$ cat config.mk
export PLATFORM = asap7
export DESIGN_NAME = crypto_bus_switch
export DESIGN_NICKNAME = d
export VERILOG_FILES = /design/src/rtl/crypto_bus_pkg.sv /design/src/rtl/rr_arbiter.sv /design/src/rtl/crypto_bus_switch.sv
export SDC_FILE = /design/constraint.sdc
export NUM_CORES = 1
export LEC_CHECK = 0
export ABC_AREA = 1
export BUFFER_PORTS_ARGS = -buffer_cell BUFx2_ASAP7_75t_R
export CAP_MARGIN = 20
export CORE_UTILIZATION = 35
export CORNER = TC
export CTS_BUF_LIST = BUFx4_ASAP7_75t_R BUFx8_ASAP7_75t_R
export CTS_CLUSTER_SIZE = 8
export DETAILED_ROUTE_END_ITERATION = 10
export GPL_ROUTABILITY_DRIVEN = 0
export PLACE_DENSITY = 0.69
export SLEW_MARGIN = 20
export SYNTH_ARGS = -nofsm -noshare
export SYNTH_HDL_FRONTEND = slang
export SYNTH_SLANG_ARGS = --single-unit
$ cat constraint.sdc
# times in ps, capacitances in fF
create_clock -name clk -period 1020 [get_ports clk]
set_clock_uncertainty 10 [all_clocks]
set_input_delay 255 -clock clk [delete_from_list [all_inputs] [get_ports clk]]
set_output_delay 255 -clock clk [all_outputs]
set_load 0.5 [all_outputs]
$ cat src/rtl/crypto_bus_pkg.sv
// Shared types and port IDs for the crypto bus switch.
package crypto_bus_pkg;

  // Channel ownership phases
  typedef enum logic [1:0] {
    IDLE     = 2'd0,
    XFER     = 2'd1,
    DROP     = 2'd2,
    ACK_WAIT = 2'd3
  } state_t;

  // Engine port IDs on the default 4-port build
  localparam int AES  = 0;
  localparam int SHA  = 1;
  localparam int CTRL = 3;

endpackage

$ cat src/rtl/rr_arbiter.sv
// Round-robin arbiter: first set request searching upward from ptr, wrapping.
module rr_arbiter #(
  parameter int N  = 4,
  parameter int PW = (N > 1) ? $clog2(N) : 1
) (
  input  logic [N-1:0]  req,
  input  logic [PW-1:0] ptr,
  output logic [N-1:0]  gnt,
  output logic [PW-1:0] gnt_idx,
  output logic          any_req
);

  logic [31:0] idx;

  // Scan offsets high-to-low so the lowest offset from ptr wins last
  always_comb begin
    gnt     = '0;
    gnt_idx = '0;
    idx     = '0;
    any_req = |req;
    for (int i = N - 1; i >= 0; i--) begin
      idx = (32'(ptr) + 32'(i)) % 32'(N);
      if (req[idx]) begin
        gnt      = '0;
        gnt[idx] = 1'b1;
        gnt_idx  = idx[PW-1:0];
      end
    end
  end

endmodule

$ cat src/rtl/crypto_bus_switch.sv
// Shared packet channel: round-robin source grant, cut-through routing to one
// destination, then end-to-end ack (or timeout) reported back as done/err.
module crypto_bus_switch
  import crypto_bus_pkg::*;
#(
  parameter int N_PORTS = 4,
  parameter int DATA_W  = 8,
  parameter int ID_W    = 2,
  parameter int ACK_TMO = 64
) (
  input  logic                      clk,
  input  logic                      rst,
  input  logic [N_PORTS-1:0]        req_valid,
  input  logic [N_PORTS*DATA_W-1:0] req_data,
  input  logic [N_PORTS*ID_W-1:0]   req_dest,
  input  logic [N_PORTS-1:0]        req_last,
  output logic [N_PORTS-1:0]        req_ready,
  output logic [N_PORTS-1:0]        out_valid,
  output logic [DATA_W-1:0]         out_data,
  output logic [ID_W-1:0]           out_src,
  output logic                      out_last,
  input  logic [N_PORTS-1:0]        out_ready,
  input  logic [N_PORTS-1:0]        ack_in,
  output logic [N_PORTS-1:0]        done,
  output logic                      err,
  output logic                      busy
);

  localparam int PW = (N_PORTS > 1) ? $clog2(N_PORTS) : 1;
  localparam int CW = $clog2(ACK_TMO + 1);

  state_t             state;
  logic [ID_W-1:0]    gnt, dst;
  logic [PW-1:0]      rr_ptr;
  logic [CW-1:0]      cnt;

  logic [N_PORTS-1:0] arb_gnt;
  logic [PW-1:0]      arb_idx;
  logic               arb_any;

  logic [ID_W-1:0]    new_dst;
  logic               new_bad;
  logic               src_valid, src_last, dst_ready, dst_ack;
  logic [DATA_W-1:0]  src_data;
  logic [N_PORTS-1:0] gnt_oh;

  rr_arbiter #(.N(N_PORTS), .PW(PW)) u_arb (
    .req     (req_valid),
    .ptr     (rr_ptr),
    .gnt     (arb_gnt),
    .gnt_idx (arb_idx),
    .any_req (arb_any)
  );

  // Destination of the newly granted source; self or out-of-range goes to DROP
  always_comb begin
    new_dst = '0;
    for (int i = 0; i < N_PORTS; i++)
      if (arb_gnt[i]) new_dst = req_dest[i*ID_W +: ID_W];
    new_bad = (32'(new_dst) >= 32'(N_PORTS)) || (new_dst == ID_W'(arb_idx));
  end

  // Select the owning source's beat and the destination's ready/ack
  always_comb begin
    src_valid = 1'b0;
    src_last  = 1'b0;
    src_data  = '0;
    dst_ready = 1'b0;
    dst_ack   = 1'b0;
    gnt_oh    = '0;
    for (int i = 0; i < N_PORTS; i++) begin
      if (ID_W'(i) == gnt) begin
        src_valid = req_valid[i];
        src_last  = req_last[i];
        src_data  = req_data[i*DATA_W +: DATA_W];
        gnt_oh[i] = 1'b1;
      end
      if (ID_W'(i) == dst) begin
        dst_ready = out_ready[i];
        dst_ack   = ack_in[i];
      end
    end
  end

  // Cut-through routing: zero-latency valid/ready path while owning the channel
  always_comb begin
    req_ready = '0;
    out_valid = '0;
    out_data  = '0;
    out_src   = '0;
    out_last  = 1'b0;
    case (state)
      XFER: begin
        for (int i = 0; i < N_PORTS; i++) begin
          if (ID_W'(i) == dst) out_valid[i] = src_valid;
          if (ID_W'(i) == gnt) req_ready[i] = dst_ready;
        end
        out_data = src_data;
        out_last = src_last;
        out_src  = gnt;
      end
      DROP:    req_ready = gnt_oh;
      default: ;
    endcase
  end

  assign busy = (state != IDLE);

  // Channel FSM with registered done/err status pulses
  always_ff @(posedge clk or posedge rst) begin
    if (rst) begin
      state  <= IDLE;
      gnt    <= '0;
      dst    <= '0;
      rr_ptr <= '0;
      cnt    <= '0;
      done   <= '0;
      err    <= 1'b0;
    end else begin
      done <= '0;
      err  <= 1'b0;
      case (state)
        IDLE: if (arb_any) begin
          gnt    <= ID_W'(arb_idx);
          dst    <= new_dst;
          rr_ptr <= (arb_idx == PW'(N_PORTS - 1)) ? '0 : arb_idx + 1'b1;
          state  <= new_bad ? DROP : XFER;
        end
        XFER: if (src_valid && dst_ready && src_last) begin
          state <= ACK_WAIT;
          cnt   <= '0;
        end
        DROP: if (src_valid && src_last) begin
          done  <= gnt_oh;
          err   <= 1'b1;
          state <= IDLE;
        end
        ACK_WAIT: begin
          if (dst_ack) begin
            done  <= gnt_oh;
            state <= IDLE;
          end else if (cnt == CW'(ACK_TMO - 1)) begin
            done  <= gnt_oh;
            err   <= 1'b1;
            state <= IDLE;
          end else begin
            cnt <= cnt + 1'b1;
          end
        end
        default: state <= IDLE;
      endcase
    end
  end

endmodule

$ cat asap7_excerpts/config.mk
# Some lines of asap7/config.mk
# A value set with ?= is a default, which the design's own settings replace.
export DONT_USE_CELLS          = *x1p*_ASAP7* *xp*_ASAP7*
export DONT_USE_CELLS          += SDF* ICG*
export IO_PLACER_H             ?= M4
export IO_PLACER_V             ?= M5
export MIN_ROUTING_LAYER       ?= M2
export MIN_CLK_ROUTING_LAYER   ?= M4
export MAX_ROUTING_LAYER       ?= M7
$ cat asap7_excerpts/tech.lef
# Some lines of asap7/lef/asap7_tech_1x_201209.lef
LAYER M2
  TYPE ROUTING ;
  DIRECTION HORIZONTAL ;
  WIDTH 0.018 ;
  PITCH 0.045 0.036 ;
END M2
LAYER M3
  TYPE ROUTING ;
  DIRECTION VERTICAL ;
  PITCH 0.036 ;
  WIDTH 0.018 ;
END M3
LAYER M4
  TYPE ROUTING ;
  DIRECTION HORIZONTAL ;
  PITCH 0.048 ;
  WIDTH 0.024 ;
END M4
LAYER M5
  TYPE ROUTING ;
  DIRECTION VERTICAL ;
  PITCH 0.048 ;
  WIDTH 0.024 ;
END M5
LAYER M6
  TYPE ROUTING ;
  DIRECTION HORIZONTAL ;
  PITCH 0.064 ;
  WIDTH 0.032 ;
END M6
LAYER M7
  TYPE ROUTING ;
  DIRECTION VERTICAL ;
  PITCH 0.064 ;
  WIDTH 0.032 ;
  TYPE ROUTING ;
  DIRECTION VERTICAL ;
END M7
# Some lines of asap7/lef/asap7sc7p5t_28_R_1x_220121a.lef
SITE asap7sc7p5t
  CLASS CORE ;
  SIZE 0.054 BY 0.270 ;
END asap7sc7p5t
$ cat asap7_excerpts/setRC.tcl
# Some lines of asap7/setRC.tcl
# Resistance in kohm and capacitance in fF, per um of wire. Final timing uses extracted values instead.
set_layer_rc -layer M2 -resistance 4.62311E-02 -capacitance 1.84542E-01
set_layer_rc -layer M3 -resistance 3.63251E-02 -capacitance 1.53955E-01
set_layer_rc -layer M4 -resistance 2.03083E-02 -capacitance 1.89434E-01
set_layer_rc -layer M5 -resistance 1.93005E-02 -capacitance 1.71593E-01
set_layer_rc -layer M6 -resistance 1.18619E-02 -capacitance 1.76146E-01
set_layer_rc -layer M7 -resistance 1.25311E-02 -capacitance 1.47030E-01
set_wire_rc -signal -resistance 3.23151E-02 -capacitance 1.73323E-01
set_wire_rc -clock -resistance 5.13971E-02 -capacitance 1.44549E-01
$ cat asap7_excerpts/cells.lib
/* An excerpt, not the whole library; the values are those that the flow read. It holds, for a
   selection of cell families, the type with the most total area after synthesis (run 1). Some cells
   of the worst setup path after synthesis (run 1) are included. Some of that path's arcs have their
   delay table, in full. Of an arc's conditions, only those that set its delay on the path are kept.
   The other tables are samples, cut to their first index points. Units and nominal conditions, the
   same in each file, are given once. Other cells, attributes and tables are omitted. */
/* asap7/lib/NLDM/asap7sc7p5t_AO_RVT_TT_nldm_211120.lib.gz */
library (asap7sc7p5t_AO_RVT_TT_nldm_211120) {
  delay_model : table_lookup;
  capacitive_load_unit (1,ff);
  leakage_power_unit : "1pW";
  time_unit : "1ps";
  voltage_unit : "1V";
  nom_temperature : 25;
  nom_voltage : 0.7;
  operating_conditions (PVT_0P7V_25C) {
    process : 1;
    temperature : 25;
    voltage : 0.7;
  }
  cell (AO22x1_ASAP7_75t_R) {
    area : 0.13122;
    leakage_power () {
      value : 109.675;
    }
    pin (Y) {
      direction : output;
      function : "(A1 * A2) + (B1 * B2)";
    }
    pin (A1) {
      direction : input;
      capacitance : 0.373286;
    }
    pin (A2) {
      direction : input;
      capacitance : 0.408576;
    }
    pin (B1) {
      direction : input;
      capacitance : 0.396932;
    }
    pin (B2) {
      direction : input;
      capacitance : 0.423442;
    }
  }
}
/* asap7/lib/NLDM/asap7sc7p5t_OA_RVT_TT_nldm_211120.lib.gz */
library (asap7sc7p5t_OA_RVT_TT_nldm_211120) {
  lu_table_template (delay_template_7x7_x1) {
    variable_1 : input_net_transition;
    variable_2 : total_output_net_capacitance;
  }
  cell (OA21x2_ASAP7_75t_R) {
    area : 0.10206;
    pin (Y) {
      direction : output;
      function : "(A1 * B) + (A2 * B)";
      timing () {
        related_pin : "B";
        timing_sense : positive_unate;
        timing_type : combinational;
        when : "(A1 * !A2)";
        cell_fall (delay_template_7x7_x1) {
          index_1 ("5, 10, 20, 40, 80, 160, 320");
          index_2 ("1.44, 2.88, 5.76, 11.52, 23.04, 46.08, 92.16");
          values ( \
            "16.9089, 19.8966, 25.0504, 34.6623, 53.4749, 90.9577, 165.795", \
            "18.7101, 21.695, 26.8477, 36.534, 55.3382, 92.8392, 167.642", \
            "22.3075, 25.2924, 30.4652, 40.0904, 58.9273, 96.4172, 171.268", \
            "28.3945, 31.4929, 36.7573, 46.3906, 65.257, 102.726, 177.593", \
            "36.7889, 40.1235, 45.6043, 55.4034, 74.2957, 111.751, 186.578", \
            "48.1863, 51.918, 57.7729, 67.7989, 86.6876, 124.128, 198.964", \
            "63.6884, 67.9923, 74.4557, 84.8882, 103.901, 141.344, 216.153" \
          );
        }
      }
    }
    pin (A1) {
      direction : input;
      capacitance : 0.554684;
    }
    pin (A2) {
      direction : input;
      capacitance : 0.584891;
    }
    pin (B) {
      direction : input;
      capacitance : 0.572654;
    }
  }
}
/* asap7/lib/NLDM/asap7sc7p5t_SEQ_RVT_TT_nldm_220123.lib */
library (asap7sc7p5t_SEQ_RVT_TT_nldm_220123) {
  power_lut_template (passive_power_template_7x1) {
    variable_1 : input_transition_time;
  }
  cell (DFFASRHQNx1_ASAP7_75t_R) {
    area : 0.37908;
    leakage_power () {
      value : 288.555;
    }
    pin (QN) {
      direction : output;
      function : "IQN";
    }
    pin (CLK) {
      direction : input;
      capacitance : 0.462899;
      internal_power () {
        when : "(!D * !RESETN * !SETN * !QN)";
        rise_power (passive_power_template_7x1) {
          index_1 ("5, 10");
          values ( \
            "0.267014, 0.264108" \
          );
        }
      }
    }
    pin (D) {
      direction : input;
      capacitance : 0.561679;
    }
    pin (RESETN) {
      direction : input;
      capacitance : 0.73979;
    }
    pin (SETN) {
      direction : input;
      capacitance : 1.07945;
    }
    ff (IQN,IQNN) {
      clear : "!SETN";
      clocked_on : "CLK";
      next_state : "!D";
      preset : "!RESETN";
    }
  }
}
/* asap7/lib/NLDM/asap7sc7p5t_SIMPLE_RVT_TT_nldm_211120.lib.gz */
library (asap7sc7p5t_SIMPLE_RVT_TT_nldm_211120) {
  lu_table_template (delay_template_7x7_x1) {
    variable_1 : input_net_transition;
    variable_2 : total_output_net_capacitance;
  }
  power_lut_template (power_template_7x7_x1) {
    variable_1 : input_transition_time;
    variable_2 : total_output_net_capacitance;
  }
  cell (AND3x1_ASAP7_75t_R) {
    area : 0.08748;
    pin (Y) {
      direction : output;
      function : "(A * B * C)";
      timing () {
        related_pin : "C";
        timing_sense : positive_unate;
        timing_type : combinational;
        cell_rise (delay_template_7x7_x1) {
          index_1 ("5, 10, 20, 40, 80, 160, 320");
          index_2 ("0.72, 1.44, 2.88, 5.76, 11.52, 23.04, 46.08");
          values ( \
            "23.3016, 27.0503, 33.5195, 45.324, 68.1895, 113.614, 204.341", \
            "24.2844, 28.0267, 34.4878, 46.3021, 69.1707, 114.61, 205.326", \
            "26.0358, 29.7683, 36.2138, 48.0218, 70.8849, 116.319, 207.043", \
            "28.9377, 32.7618, 39.3041, 51.1692, 74.0579, 119.489, 210.214", \
            "33.3822, 37.2865, 43.9505, 56.0574, 79.0223, 124.483, 215.224", \
            "39.6781, 43.7865, 50.6245, 62.7533, 85.8418, 131.498, 222.377", \
            "48.1156, 52.6303, 59.9047, 72.4038, 95.6326, 141.312, 232.267" \
          );
        }
      }
    }
    pin (A) {
      direction : input;
      capacitance : 0.589755;
    }
    pin (B) {
      direction : input;
      capacitance : 0.553015;
    }
    pin (C) {
      direction : input;
      capacitance : 0.55229;
    }
  }
  cell (NOR2x1_ASAP7_75t_R) {
    area : 0.08748;
    leakage_power () {
      value : 82.0628;
    }
    pin (Y) {
      direction : output;
      function : "(!A * !B)";
      internal_power () {
        related_pin : "B";
        rise_power (power_template_7x7_x1) {
          index_1 ("5, 10");
          index_2 ("0.72, 1.44");
          values ( \
            "0.228081, 0.232551", \
            "0.22085, 0.227728" \
          );
        }
      }
    }
    pin (A) {
      direction : input;
      capacitance : 1.00136;
    }
    pin (B) {
      direction : input;
      capacitance : 1.01718;
    }
  }
}
* Word level (Yosys, flattened, before mapping)
Index checks and enable logic that the tools add are counted.
** Word-level totals
- Bits of input ports :: 58
- Output and inout port bits :: 25
- Flip-flop bits (word level) :: 20
- Logic and storage cells :: 139
** Cells by class
- Reduce and logical (&&, ||, !) cells :: 16
- Muxes and demuxes :: 85
- $add $sub $neg :: 5
- $lt $le $gt $ge :: 8
- Equality and inequality tests :: 18
** Operator list (count)
- 1-bit 2-to-1 mux :: 40
- 8-bit 2-to-1 mux :: 5
- 2-bit 2-to-1 mux :: 16
- 4-bit 2-to-1 mux :: 8
- 7-bit 2-to-1 mux :: 3
- 4-bit case mux with 2 select lines :: 2
- 7-bit case mux with 2 select lines :: 1
- 2-bit by 3-bit < comparator with 1-bit output (second input constant) :: 4
- 2-bit inequality test (second input constant) :: 5
- 1-bit binary-select mux with 2-bit select :: 4
- 1-bit demux with 2-bit select :: 4
- 2-bit == test (first input constant) :: 4
- 2-bit by 1-bit greater-or-equal comparator with 1-bit output (second input constant) :: 4
- 2-bit case mux with 4 select lines :: 1
- 4-bit AND reduction :: 2
- 7-bit by 1-bit adder with 7-bit output (second input constant) :: 1
- 7-bit by 6-bit == test with 1-bit output (second input constant) :: 1
- 1-bit logical AND :: 7
- 2-bit == test (second input constant) :: 3
- 2-bit logical NOT :: 3
- 2-bit by 1-bit adder with 2-bit output (second input constant) :: 2
- 2-bit adder (second input constant) :: 2
- 1-bit by 2-bit == test with 1-bit output (first input constant) :: 2
- 2-bit nonzero test :: 2
- other kinds (6) :: 6

* Depth between registers and ports, before layout
Gate-level depths: netlist (run 1).
- Depth after elaboration :: 17
- Gate-level depth with buffers :: 14
- Mapped depth without buffers :: 13

* Modules after synthesis
From an unflattened synthesis (run 1), not the netlist that was laid out.
** Second synthesis, totals
- Cell total of the unflattened synthesis :: 303
- Area total of the unflattened synthesis :: 34.948 um^2
** Modules (own cells, without submodules)
- crypto_bus_switch :: instances 1, area an instance 28.271 um^2, cells each 242, seq. area each 7.582 um^2
- rr_arbiter :: instances 1, area an instance 6.678 um^2, cells each 61, seq. area each 0.000 um^2

* Worst setup path after synthesis (run 1)
Ideal clock, no wire load.
- Path type :: input port to output port
- From :: input out_ready[2]
- To :: output req_ready[1]
- Arrival :: 393.3 ps
- Cell stages on the path :: 7
- Slack :: 361.7 ps
- Data required time :: 755.0 ps
- Cell sequence :: AND3x1 > AO21x1 > OAI22x1 > OR3x1 > OA21x2 > INVx1 > AND2x2
** On the way
- Cells in the longest elaborated chain, start to end :: 4
** Ends and longest elaborated chain
- start, declared :: RTL line crypto_bus_switch.sv:22 : input logic [N_PORTS-1:0] out_ready,
- 1-bit 2-to-1 mux (2 in series) :: RTL line crypto_bus_switch.sv:78 : if (ID_W'(i) == dst) begin
- 1-bit 2-to-1 mux :: RTL line crypto_bus_switch.sv:96 : if (ID_W'(i) == gnt) req_ready[i] = dst_ready;
- 4-bit case mux with 2 select lines :: RTL line crypto_bus_switch.sv:92 : case (state)
- end, declared :: RTL line crypto_bus_switch.sv:17 : output logic [N_PORTS-1:0] req_ready,
Every way passes these cells.

* Worst setup path after layout (run 1)
- From :: input req_valid[1]
- To :: output out_valid[1]
** On the way
- Cells in the longest elaborated chain, start to end :: 5
** Ends and longest elaborated chain
- start, declared :: RTL line crypto_bus_switch.sv:13 : input logic [N_PORTS-1:0] req_valid,
- 1-bit 2-to-1 mux (3 in series) :: RTL line crypto_bus_switch.sv:72 : if (ID_W'(i) == gnt) begin
- 1-bit 2-to-1 mux :: RTL line crypto_bus_switch.sv:95 : if (ID_W'(i) == dst) out_valid[i] = src_valid;
- 4-bit 2-to-1 mux :: RTL line crypto_bus_switch.sv:92
- end, declared :: RTL line crypto_bus_switch.sv:18 : output logic [N_PORTS-1:0] out_valid,
Every way passes these cells.

* Use of the excerpt's cells after synthesis (run 1)
** Instances and area
- DFFASRHQNx1 :: count 20, area 7.582 um^2
- NOR2x1 :: count 36, area 3.149 um^2
- AO22x1 :: count 17, area 2.231 um^2
- AND3x1 :: count 11, area 0.962 um^2
- OA21x2 :: count 7, area 0.714 um^2
- other types (30) :: count 192, area 18.240 um^2
- all cells :: count 283, area 32.878 um^2

* Slew, load and delay along the worst setup path after synthesis (run 1)
Ideal clock, no wire load.
** Launch
- Path type :: input port to output port
- Input arrival :: 255.0 ps
** Arc by arc
- AND3x1 :: arc C -> Y, transitions rise -> rise, input transition 0.0 ps, load capacitance 0.56 fF, arc delay 21.5 ps
- AO21x1 :: arc B -> Y, transitions rise -> rise, input transition 12.5 ps, load capacitance 1.05 fF, arc delay 17.7 ps
- OAI22x1 :: arc A1 -> Y, transitions rise -> fall, input transition 14.1 ps, load capacitance 2.14 fF, arc delay 16.3 ps
- OR3x1 :: arc A -> Y, transitions fall -> fall, input transition 21.7 ps, load capacitance 0.57 fF, arc delay 29.3 ps
- OA21x2 :: arc B -> Y, transitions fall -> fall, input transition 11.5 ps, load capacitance 2.65 fF, arc delay 21.7 ps
- INVx1 :: arc A -> Y, transitions fall -> rise, input transition 15.5 ps, load capacitance 1.05 fF, arc delay 11.8 ps
- AND2x2 :: arc B -> Y, transitions rise -> rise, input transition 13.8 ps, load capacitance 0.50 fF, arc delay 19.9 ps
** At the end point
- Arrival :: 393.3 ps
- Data required time :: 755.0 ps
- Slack :: 361.7 ps

==> out/qor.yml, run 1 <==
logic_synthesis:
  synth_cell_types: 35
  avgSynthCellArea_sq_um: 0.116
  ys_ff_latch: 20
  synthCells: 283
  yosysWarnings: 1
  ys_seq_area_frac: 0.231
  syn-cell-area_sq_um: 32.9
global_routing:
  grt_pass1_wl_um: 1180
  grt_max_degree: 21
  grt_overflow_total: 0
  track_usage: 0.0642
  grt_pass1_vias: 2657
timing:
  holdWs_ps: 47.2
  timing.final.crit_share: 0.694
  worst_slew_pin_slew_ps: 203
  slew_viol_final: 0
  final-hold-violation-count: 0
  grt_setup_unrepaired: "false"
  finalSetupViolCount: 0
  max_clock_freq_mhz: 1410
  finalSetupTns_ps: 0
  finalCriticalPeriod_ps: 708
  worst_slack_ps: 312
  relSlewSlack: 0.367
status:
  status: "finished clean"
drt:
  drt-vias-per-instance: 6.09
  drtAntennaViolNets: 0
  wl_m4_um: 68
  dr.pass1.iters: 3
  num_vias: 2721
  drt_iter0_drc: 81
  wl_m3_um: 340
  drc: 0
  drt-total-wl_um: 725
  avgRoutedWirePerCell_um: 1.62
  wl_m2_um: 271
clock_tree:
  cts_hold_buffers: 0
  clock_latency_ps: 51
  cts_made_buffers: 3
  clk_pin_slew_ps: 21
  postCtsSetupBuffers: 0
  cts-resized-gates: 0
  clk_path_buf_depth: 2
  cts_root_buf: "BUFx4"
  cts_tree: "built"
  cts_max_level: 1
  cts.sinks: 20
finish:
  syn_to_final_growth_pct: 24.0
  seqCellArea_sq_um: 7.58
  multiInputGateArea_sq_um: 21.1
  n_fill_cell: 478
  drive_gt1_frac: 0.363
  mostFrequentLayoutCells: "82 x BUFx2, 45 x INVx1, 36 x NOR2x1"
  layout_commonest_cell: "BUFx2"
  antennaDiodeCount: 0
  nNetsFinal: 436
critical_path:
  worstSetupPathType: "input pin to primary output"
  end_kind: "primary output"
  cp-start-kind: "input pin"
  crit_arrival_ps: 443
  required_ps: 755
  worstPathMaxFanout: 5
  r2r_slack_ps: 573
job:
  cap_viol_max_count: 0
power:
  p_per_area_nw_per_um2: 6630
  ir_worst_vdd_v: 0.00151
  power.total_uw: 270
  power.leakage_nw: 28.4
floorplan:
  die_x_um: 11.7
  fp-row-count: 35
  fp.dieH_um: 11.7
  initial_utilization: 0.360
  io_pins: 83
  dieArea_sq_um: 137
  core-area_sq_um: 91.3
placement:
  place_ws_ps: 312
  io_buffer_count: 82
  dpl.hpwl_um: 606
worst_hold_path:
  hp-class: "register to register"
synthesized netlist by cell type:
library cell	instances	area share
INVx1	45	0.060
NOR2x1	36	0.096
DFFASRHQNx1	20	0.23
NAND2x1	20	0.053
OAI21x1	19	0.067
AO22x1	17	0.068
AOI21x1	17	0.060
AND2x2	13	0.035
AO21x1	13	0.035
AND3x1	11	0.029
OA211x2	8	0.028
INVx2	7	0.012
NAND2x2	7	0.031
OA21x2	7	0.022
BUFx6f	6	0.027
NAND3x1	5	0.024
OR3x1	4	0.011
BUFx2	3	0.0067
NOR3x1	3	0.015
OAI22x1	3	0.013
AOI211x1	2	0.011
INVx3	2	0.0044
NOR2x2	2	0.0089
OR4x1	2	0.0062
AND4x1	1	0.0031
AO31x2	1	0.0071
AO32x1	1	0.0035
BUFx12f	1	0.0080
BUFx3	1	0.0027
INVx4	1	0.0027
INVx6	1	0.0035
OA22x2	1	0.0044
TIEHIx1	1	0.0013
XOR2x1	1	0.0053
XOR2x2	1	0.0049
worst paths after layout:
kind,from,end,cells past startpoint
max in group asynchronous,rst,done[3]$_DFF_PP0_,2
setup reg to reg,rr_ptr[0]$_DFFE_PP0P_,state[1]$_DFFE_PP0P_,13
hold reg to reg,cnt[6]$_DFFE_PP0P_,cnt[6]$_DFFE_PP0P_,1
setup / recovery,req_valid[1],out_valid[1],7
min in group asynchronous,rst,dst[1]$_DFFE_PP0P_,2
hold / removal,cnt[6]$_DFFE_PP0P_,cnt[6]$_DFFE_PP0P_,1
report_power, final:
part	switching, mW	total (mW)	internal (mW)
clock network	0.00682	0.0154	0.00860
registers	0.0201	0.0541	0.0340
logic	0.118	0.201	0.0827
per-stage QoR:
stage,std cells,instance area (sq um),utilization
2_1_floorplan,302,33.7,-
3_3_place_gp,443,40.3,0.441
3_5_place_dp,443,40.3,0.441
4_1_cts,447,40.8,0.446
5_1_grt,447,40.8,0.446
6_report,447,40.8,0.446
state kept, by name, summed over array words and instances, names as in the netlist:
| register | count |
|---|---|
| cnt | 7 |
| done | 4 |
| dst | 2 |
| gnt | 2 |
| rr_ptr | 2 |
| state | 2 |
| err | 1 |
worst max-delay path, stage by stage:
cell,delay [ps]
BUFx2,21
INVx1,25
AO21x1,28
AO32x1,38
NOR2x1,26
AND3x1,30
BUFx2,18
cells by family after synthesis:
kind of cell              Yosys count  share of synthesized area
DFF                                20                      0.231
and+or+nand+nor                   104                      0.312
xor gates and xnor gates            2                     0.0102
buffers and inverters              67                      0.127
other                               1                    0.00133
AOI/OAI and AO/OA                  89                      0.319
layer usage:
metal / track usage / vias up / share of wire
M3: 0.128 / 142 / 0.47
M5: 0.0247 / 0 / 0.063
M4: 0.0173 / 49 / 0.094
M7: 0 / - / 0
M2: 0.142 / 1432 / 0.37
M6: 0 / 0 / 0
M1: - / 1098 / -
area by class of cell:
class / count / area share
Tap cell: 70 / 0.0501
Multi-Input combinational cell: 195 / 0.517
Inverter: 56 / 0.0669
Clock buffer: 4 / 0.0118
Timing Repair Buffer: 82 / 0.147
Tie cell: 20 / 0.0215
Sequential cell: 20 / 0.186
(Power assumes the default switching activity.)
==> run 2, diff against run 1 <==
--- a/config.mk
+++ b/config.mk
@@ -5,7 +5,7 @@
 export SDC_FILE = /design/constraint.sdc
 export NUM_CORES = 1
 export LEC_CHECK = 0
-export ABC_AREA = 1
+export ABC_AREA = 0
 export BUFFER_PORTS_ARGS = -buffer_cell BUFx2_ASAP7_75t_R
 export CAP_MARGIN = 20
 export CORE_UTILIZATION = 35
@@ -14,7 +14,7 @@
 export CTS_CLUSTER_SIZE = 8
 export DETAILED_ROUTE_END_ITERATION = 10
 export GPL_ROUTABILITY_DRIVEN = 0
-export PLACE_DENSITY = 0.69
+export PLACE_DENSITY = 0.73
 export SLEW_MARGIN = 20
 export SYNTH_ARGS = -nofsm -noshare
 export SYNTH_HDL_FRONTEND = slang
==> constraint.sdc (replaced) <==
# times in ps, capacitances in fF
create_clock -name clk -period 580 [get_ports clk]
set_clock_uncertainty 10 [all_clocks]
set_input_delay 145 -clock clk [delete_from_list [all_inputs] [get_ports clk]]
set_output_delay 145 -clock clk [all_outputs]
set_load 0.5 [all_outputs]
==> run 2 against run 1 <==
Die area shrank 8.2%; final cell count down 9.4%; setup slack got worse by 230 ps; via count decreased by 4.0%; sequential power rose by 39%; area after synthesis down 9.9%; combinational power up 19%; critical path depth shrank 1; cell area down 8.3%; largest power group unchanged; highest routed layer unchanged.
==> out/qor.yml, run 2 <==
timing:
  slew_viol_final: 0
  relSlewSlack: 0.474
  max_clock_freq_mhz: 1990
  holdWs_ps: 60.8
  worst_slack_ps: 78.5
  worst_slew_pin_slew_ps: 168
  finalCriticalPeriod_ps: 501
  finalSetupViolCount: 0
  grt_setup_unrepaired: "false"
  timing.final.crit_share: 0.865
  final-hold-violation-count: 0
  finalSetupTns_ps: 0
logic_synthesis:
  ys_ff_latch: 20
  synthSimpleGateAreaFrac: 0.320
  synth_top_area_cell: "DFFASRHQNx1"
  synth_cell_types: 39
  synth_comb_area_leader: "compound AO/OA/AOI/OAI gates"
  yosysMostFrequentCell: "AO21x1"
  yosys.area_share.xor_xnor: 0
  yosysWarnings: 1
  yosysTopAreaCellShare: 0.256
  syn-cell-area_sq_um: 29.6
  synthFlopType: "DFFASRHQNx1"
  synthArstFlopShare: 1.00
  avgSynthCellArea_sq_um: 0.119
  ys_seq_area_frac: 0.256
  synthCells: 249
  synthAdderAreaFrac: 0
  ys_top_cells_by_count: "31 x AO21x1, 30 x INVx1, 27 x AND2x2"
  synth-compound-area-share: 0.325
  synthTopCellsByArea: "DFFASRHQNx1 26%, AO21x1 9.2%, AND2x2 8.0%"
critical_path:
  path_cells: "BUFx3, INVx1, AO21x1, OR2x2, OA211x2, BUFx2"
  cp-start-kind: "register"
  crit_arrival_ps: 346
  worstSetupPathType: "register to primary output"
  path_buf_inv: 3
  path_delay_family: "buffers and inverters"
  required_ps: 425
  rr_endpoint: "state[1]$_DFFE_PP0P_"
  worstPathMaxFanout: 29
  slowest_stage: "INVx1"
  r2r_slack_ps: 175
  end_kind: "primary output"
  cpPeakStageDelay_ps: 74
  reg2reg_depth: 7
  r2r_start: "gnt[1]$_DFFE_PP0P_"
clock_tree:
  cts_hold_buffers: 0
  cts_made_buffers: 3
  cts.sinks: 20
  clk_pin_slew_ps: 20
  cts_max_level: 1
  clock_latency_ps: 52
  clk_path_buf_depth: 2
  cts-resized-gates: 0
  cts_root_buf: "BUFx4"
  cts_tree: "built"
  postCtsSetupBuffers: 0
floorplan:
  dieArea_sq_um: 125
  fp-row-count: 33
  io_pins: 83
  initial_utilization: 0.364
  die_x_um: 11.2
  fp.dieH_um: 11.2
  core-area_sq_um: 81.3
drt:
  drt-total-wl_um: 662
  drc: 0
  drtAntennaViolNets: 0
  drt_iter0_drc: 41
  num_vias: 2612
  avgRoutedWirePerCell_um: 1.63
  dr.pass1.iters: 3
  drt-vias-per-instance: 6.45
power:
  pwr-share-comb: 0.714
  p_clk_frac: 0.062
  p_int_uw: 186
  power.leakage_nw: 27.1
  p_per_area_nw_per_um2: 9000
  power.switching_uw: 151
  p_seq_frac: 0.224
  ir_worst_vdd_v: 0.00192
  p_sw_frac: 0.448
finish:
  regMostFlops: "cnt"
  largest_reg_flops: 7
  drive_gt1_frac: 0.481
  mostFrequentLayoutCells: "82 x BUFx2, 31 x AO21x1, 30 x INVx1"
  top_regs: "cnt: 7 flops, done: 4 flops"
  syn_to_final_growth_pct: 26.2
  layout_commonest_cell: "BUFx2"
  antennaDiodeCount: 0
  stdcell_area_sq_um: 37.4
  nNetsFinal: 399
placement:
  placedInstanceArea_sq_um: 37.1
  place_ws_ps: 107
  io_buffer_count: 82
  dpl.hpwl_um: 549
global_routing:
  track_usage: 0.0645
  grt_pass1_vias: 2472
  grt_max_degree: 30
  grt_overflow_total: 0
  grt_pass1_wl_um: 1070
worst_hold_path:
  holdPathStages: 2
  whs_endpoint: "cnt[6]$_DFFE_PP0P_"
  hold_start: "cnt[6]$_DFFE_PP0P_"
  hp-class: "register to register"
status:
  status: "finished clean"
job:
  cap_viol_max_count: 0
-- run 2: cell types whose count changed in the layout (fill, tap and decap cells not counted), sizes merged, moves of 13 or more --
cell	delta
OAI21	-17
INV	-25
NAND2	-16
NOR2	-32
AO21	+18
AND2	+15
AO22	-16
AOI21	-13
-- run 2: area by class of cell --
| cell class | count | area, sq um |
|---|---|---|
| Sequential cell | 20 | 7.58 |
| Fill cell | 459 | 43.9 |
| Multi-Input combinational cell | 180 | 19.1 |
| Timing Repair Buffer | 85 | 6.24 |
| Tie cell | 20 | 0.875 |
| Tap cell | 66 | 1.92 |
| Clock buffer | 3 | 0.306 |
| Inverter | 31 | 1.37 |
-- run 2: per-stage QoR --
step / std cells / utilization / power (mW)
CTS: 405 / 0.460 / 0.338
floorplan: 268 / - / 0.279
detailed placement: 402 / 0.456 / 0.317
global route: 405 / 0.460 / 0.352
finish: 405 / 0.460 / 0.336
global placement: 402 / 0.456 / 0.315
-- run 2: cell families after synthesis --
logic type / Yosys count
simple gates: 98
flops: 20
other cells: 1
compound gates: 82
buf+inv: 48
-- run 2: power by group through the flow --
| stage | clock network, mW | logic (mW) | registers, mW |
|---|---|---|---|
| finish | 0.0210 | 0.240 | 0.0753 |
| global route | 0.0229 | 0.252 | 0.0769 |
| floorplan | 0 | 0.217 | 0.0615 |
| global placement | 0 | 0.239 | 0.0761 |
| CTS | 0.0215 | 0.241 | 0.0752 |
| detailed placement | 0 | 0.241 | 0.0761 |
-- run 2: how the worst max path moves through the flow --
stage	start	to	slack (ps)	cells after the start
2_1_floorplan	out_ready[0]	req_ready[0]	157	5
3_3_place_gp	out_ready[0]	req_ready[1]	108	7
3_5_place_dp	out_ready[2]	req_ready[0]	107	7
4_1_cts	gnt[0]$_DFFE_PP0P_	out_data[0]	76	6
5_1_grt	gnt[0]$_DFFE_PP0P_	out_data[2]	63	6
6_report	gnt[0]$_DFFE_PP0P_	out_data[0]	79	6
-- run 2: routing by layer --
metal / routed length (um) / vias to the layer above / track usage
M1: - / 1038 / -
M2: 219 / 1356 / 0.127
M3: 329 / 147 / 0.133
M4: 46 / 71 / 0.0120
M5: 66 / 0 / 0.0428
M6: 0 / 0 / 0
M7: 0 / - / 0
-- run 2: worst reg2reg max path, stage delays in order (launching register included) --
cell	delay [ps]
DFFASRHQNx1	102
INVx1	24
BUFx3	35
OA211x2	50
OR4x1	62
AOI22x1	34
AND5x1	44
AO221x2	29
==> run 3, diff against run 2 <==
--- a/config.mk
+++ b/config.mk
@@ -14,7 +14,7 @@
 export CTS_CLUSTER_SIZE = 8
 export DETAILED_ROUTE_END_ITERATION = 10
 export GPL_ROUTABILITY_DRIVEN = 0
-export PLACE_DENSITY = 0.73
+export PLACE_DENSITY = 0.7
 export SLEW_MARGIN = 20
 export SYNTH_ARGS = -nofsm -noshare
 export SYNTH_HDL_FRONTEND = slang
==> constraint.sdc (replaced) <==
# times in ps, capacitances in fF
create_clock -name clk -period 620 [get_ports clk]
set_clock_uncertainty 10 [all_clocks]
set_input_delay 155 -clock clk [delete_from_list [all_inputs] [get_ports clk]]
set_output_delay 155 -clock clk [all_outputs]
set_load 0.5 [all_outputs]
==> run 3 against run 2 <==
Non-clock buffer count down 1; final cell count unchanged; combinational power down 8%; total power down 4.8%; worst hold slack better by 0.35 ps; core utilization up 0.11 points.
==> out/qor.yml, run 3 (synthesis gave the netlist of run 2 again) <==
clock_tree:
  cts_hold_buffers: 0
  clk_path_buf_depth: 2
  cts_root_buf: "BUFx4"
  cts.sinks: 20
  cts_tree: "built"
  cts_max_level: 1
  cts_made_buffers: 3
  postCtsSetupBuffers: 0
  clock_latency_ps: 52
  cts-resized-gates: 0
  clk_pin_slew_ps: 22
timing:
  timing.final.crit_share: 0.835
  slew_viol_final: 0
  finalSetupViolCount: 0
  worst_slew_pin_slew_ps: 168
  finalSetupTns_ps: 0
  relSlewSlack: 0.475
  worst_slack_ps: 102
  final-hold-violation-count: 0
  max_clock_freq_mhz: 1930
  holdWs_ps: 61.1
  finalCriticalPeriod_ps: 518
  grt_setup_unrepaired: "false"
finish:
  top_regs: "cnt: 7 flops, done: 4 flops"
  fin_cells: 405
  largest_reg_flops: 7
  mostFrequentLayoutCells: "82 x BUFx2, 31 x AO21x1, 30 x INVx1"
  layout_commonest_cell: "BUFx2"
  n_fill_cell: 454
  regMostFlops: "cnt"
  syn_to_final_growth_pct: 26.5
  drive_gt1_frac: 0.481
  nNetsFinal: 398
  antennaDiodeCount: 0
drt:
  num_vias: 2604
  wl_m3_um: 339
  dr.pass1.iters: 2
  wl_m2_um: 226
  drc: 0
  drtAntennaViolNets: 0
  drt-total-wl_um: 677
  avgRoutedWirePerCell_um: 1.67
  drt_iter0_drc: 30
  wl_m4_um: 41
  drt-vias-per-instance: 6.43
global_routing:
  track_usage: 0.0655
  grt_max_degree: 30
  grt_pass1_wl_um: 1070
  grt_overflow_total: 0
  grt_pass1_vias: 2530
floorplan:
  die_x_um: 11.2
  core-area_sq_um: 81.3
  initial_utilization: 0.364
  dieArea_sq_um: 125
  io_pins: 83
  fp-row-count: 33
  fp.dieH_um: 11.2
critical_path:
  worstSetupPathType: "register to primary output"
  startpoint: "gnt[0]$_DFFE_PP0P_"
  rr_endpoint: "done[3]$_DFF_PP0_"
  end_kind: "primary output"
  cp-endpoint: "out_data[7]"
  r2r_start: "gnt[1]$_DFFE_PP0P_"
  crit_arrival_ps: 353
  r2r_slack_ps: 217
  required_ps: 455
  cp-start-kind: "register"
  worstPathMaxFanout: 29
  reg2reg_depth: 7
placement:
  dpl.hpwl_um: 560
  io_buffer_count: 82
  place_ws_ps: 127
  dpl.cell_count: 401
power:
  power.leakage_nw: 27.3
  ir_worst_vdd_v: 0.00186
  p_per_area_nw_per_um2: 8540
  power.total_uw: 320
worst_hold_path:
  holdPathStages: 2
  hp-class: "register to register"
status:
  status: "finished clean"
job:
  cap_viol_max_count: 0
## run 3: changes by cell type in the layout (fill, tap and decap cells not counted)
cell / previous run / this run
BUFx8: 0 / 1
BUFx3: 3 / 2
## run 3: worst min path at each step
stage	endpoint	startpoint	slack [ps]
after floorplan	cnt[6]$_DFFE_PP0P_	cnt[6]$_DFFE_PP0P_	58
after global placement	cnt[6]$_DFFE_PP0P_	cnt[6]$_DFFE_PP0P_	61
after detailed placement	cnt[6]$_DFFE_PP0P_	cnt[6]$_DFFE_PP0P_	61
after CTS	cnt[6]$_DFFE_PP0P_	cnt[6]$_DFFE_PP0P_	60
after global routing	cnt[6]$_DFFE_PP0P_	cnt[6]$_DFFE_PP0P_	62
final	cnt[6]$_DFFE_PP0P_	cnt[6]$_DFFE_PP0P_	61
## run 3: worst max-delay path: stages, from the launching register on
cell and delay [ps]:
DFFASRHQNx1 56, BUFx3 43, INVx1 76, AO21x1 43
OR2x2 22, OA211x2 34, BUFx2 20
## run 3: power breakdown
part / internal (mW) / switching, mW / total, mW
combinational: 0.116 / 0.105 / 0.221
clock: 0.0142 / 0.0119 / 0.0260
sequential: 0.0482 / 0.0252 / 0.0734
## run 3: final cells by class
cell class                      instances  area [sq um]  share of cell area
Inverter                               31          1.37              0.0366
Tap cell                               66          1.92              0.0513
Multi-Input combinational cell        180          19.1               0.510
Clock buffer                            4         0.481              0.0128
Timing Repair Buffer                   84          6.15               0.164
Tie cell                               20         0.875              0.0233
Sequential cell                        20          7.58               0.202
## run 3: metal layers
| layer | vias up | share of wire | track usage |
|---|---|---|---|
| M5 | 0 | 0.10 | 0.0438 |
| M3 | 136 | 0.50 | 0.135 |
| M4 | 69 | 0.061 | 0.0159 |
| M6 | 0 | 0 | 0 |
| M1 | 1037 | - | - |
| M2 | 1362 | 0.33 | 0.126 |
| M7 | - | 0 | 0 |
## run 3: through the flow
stage / util / instance area, sq um
floorplan: - / 30.5
global placement: 0.455 / 37.0
detailed placement: 0.455 / 37.0
CTS: 0.461 / 37.5
global route: 0.461 / 37.5
finish: 0.461 / 37.5
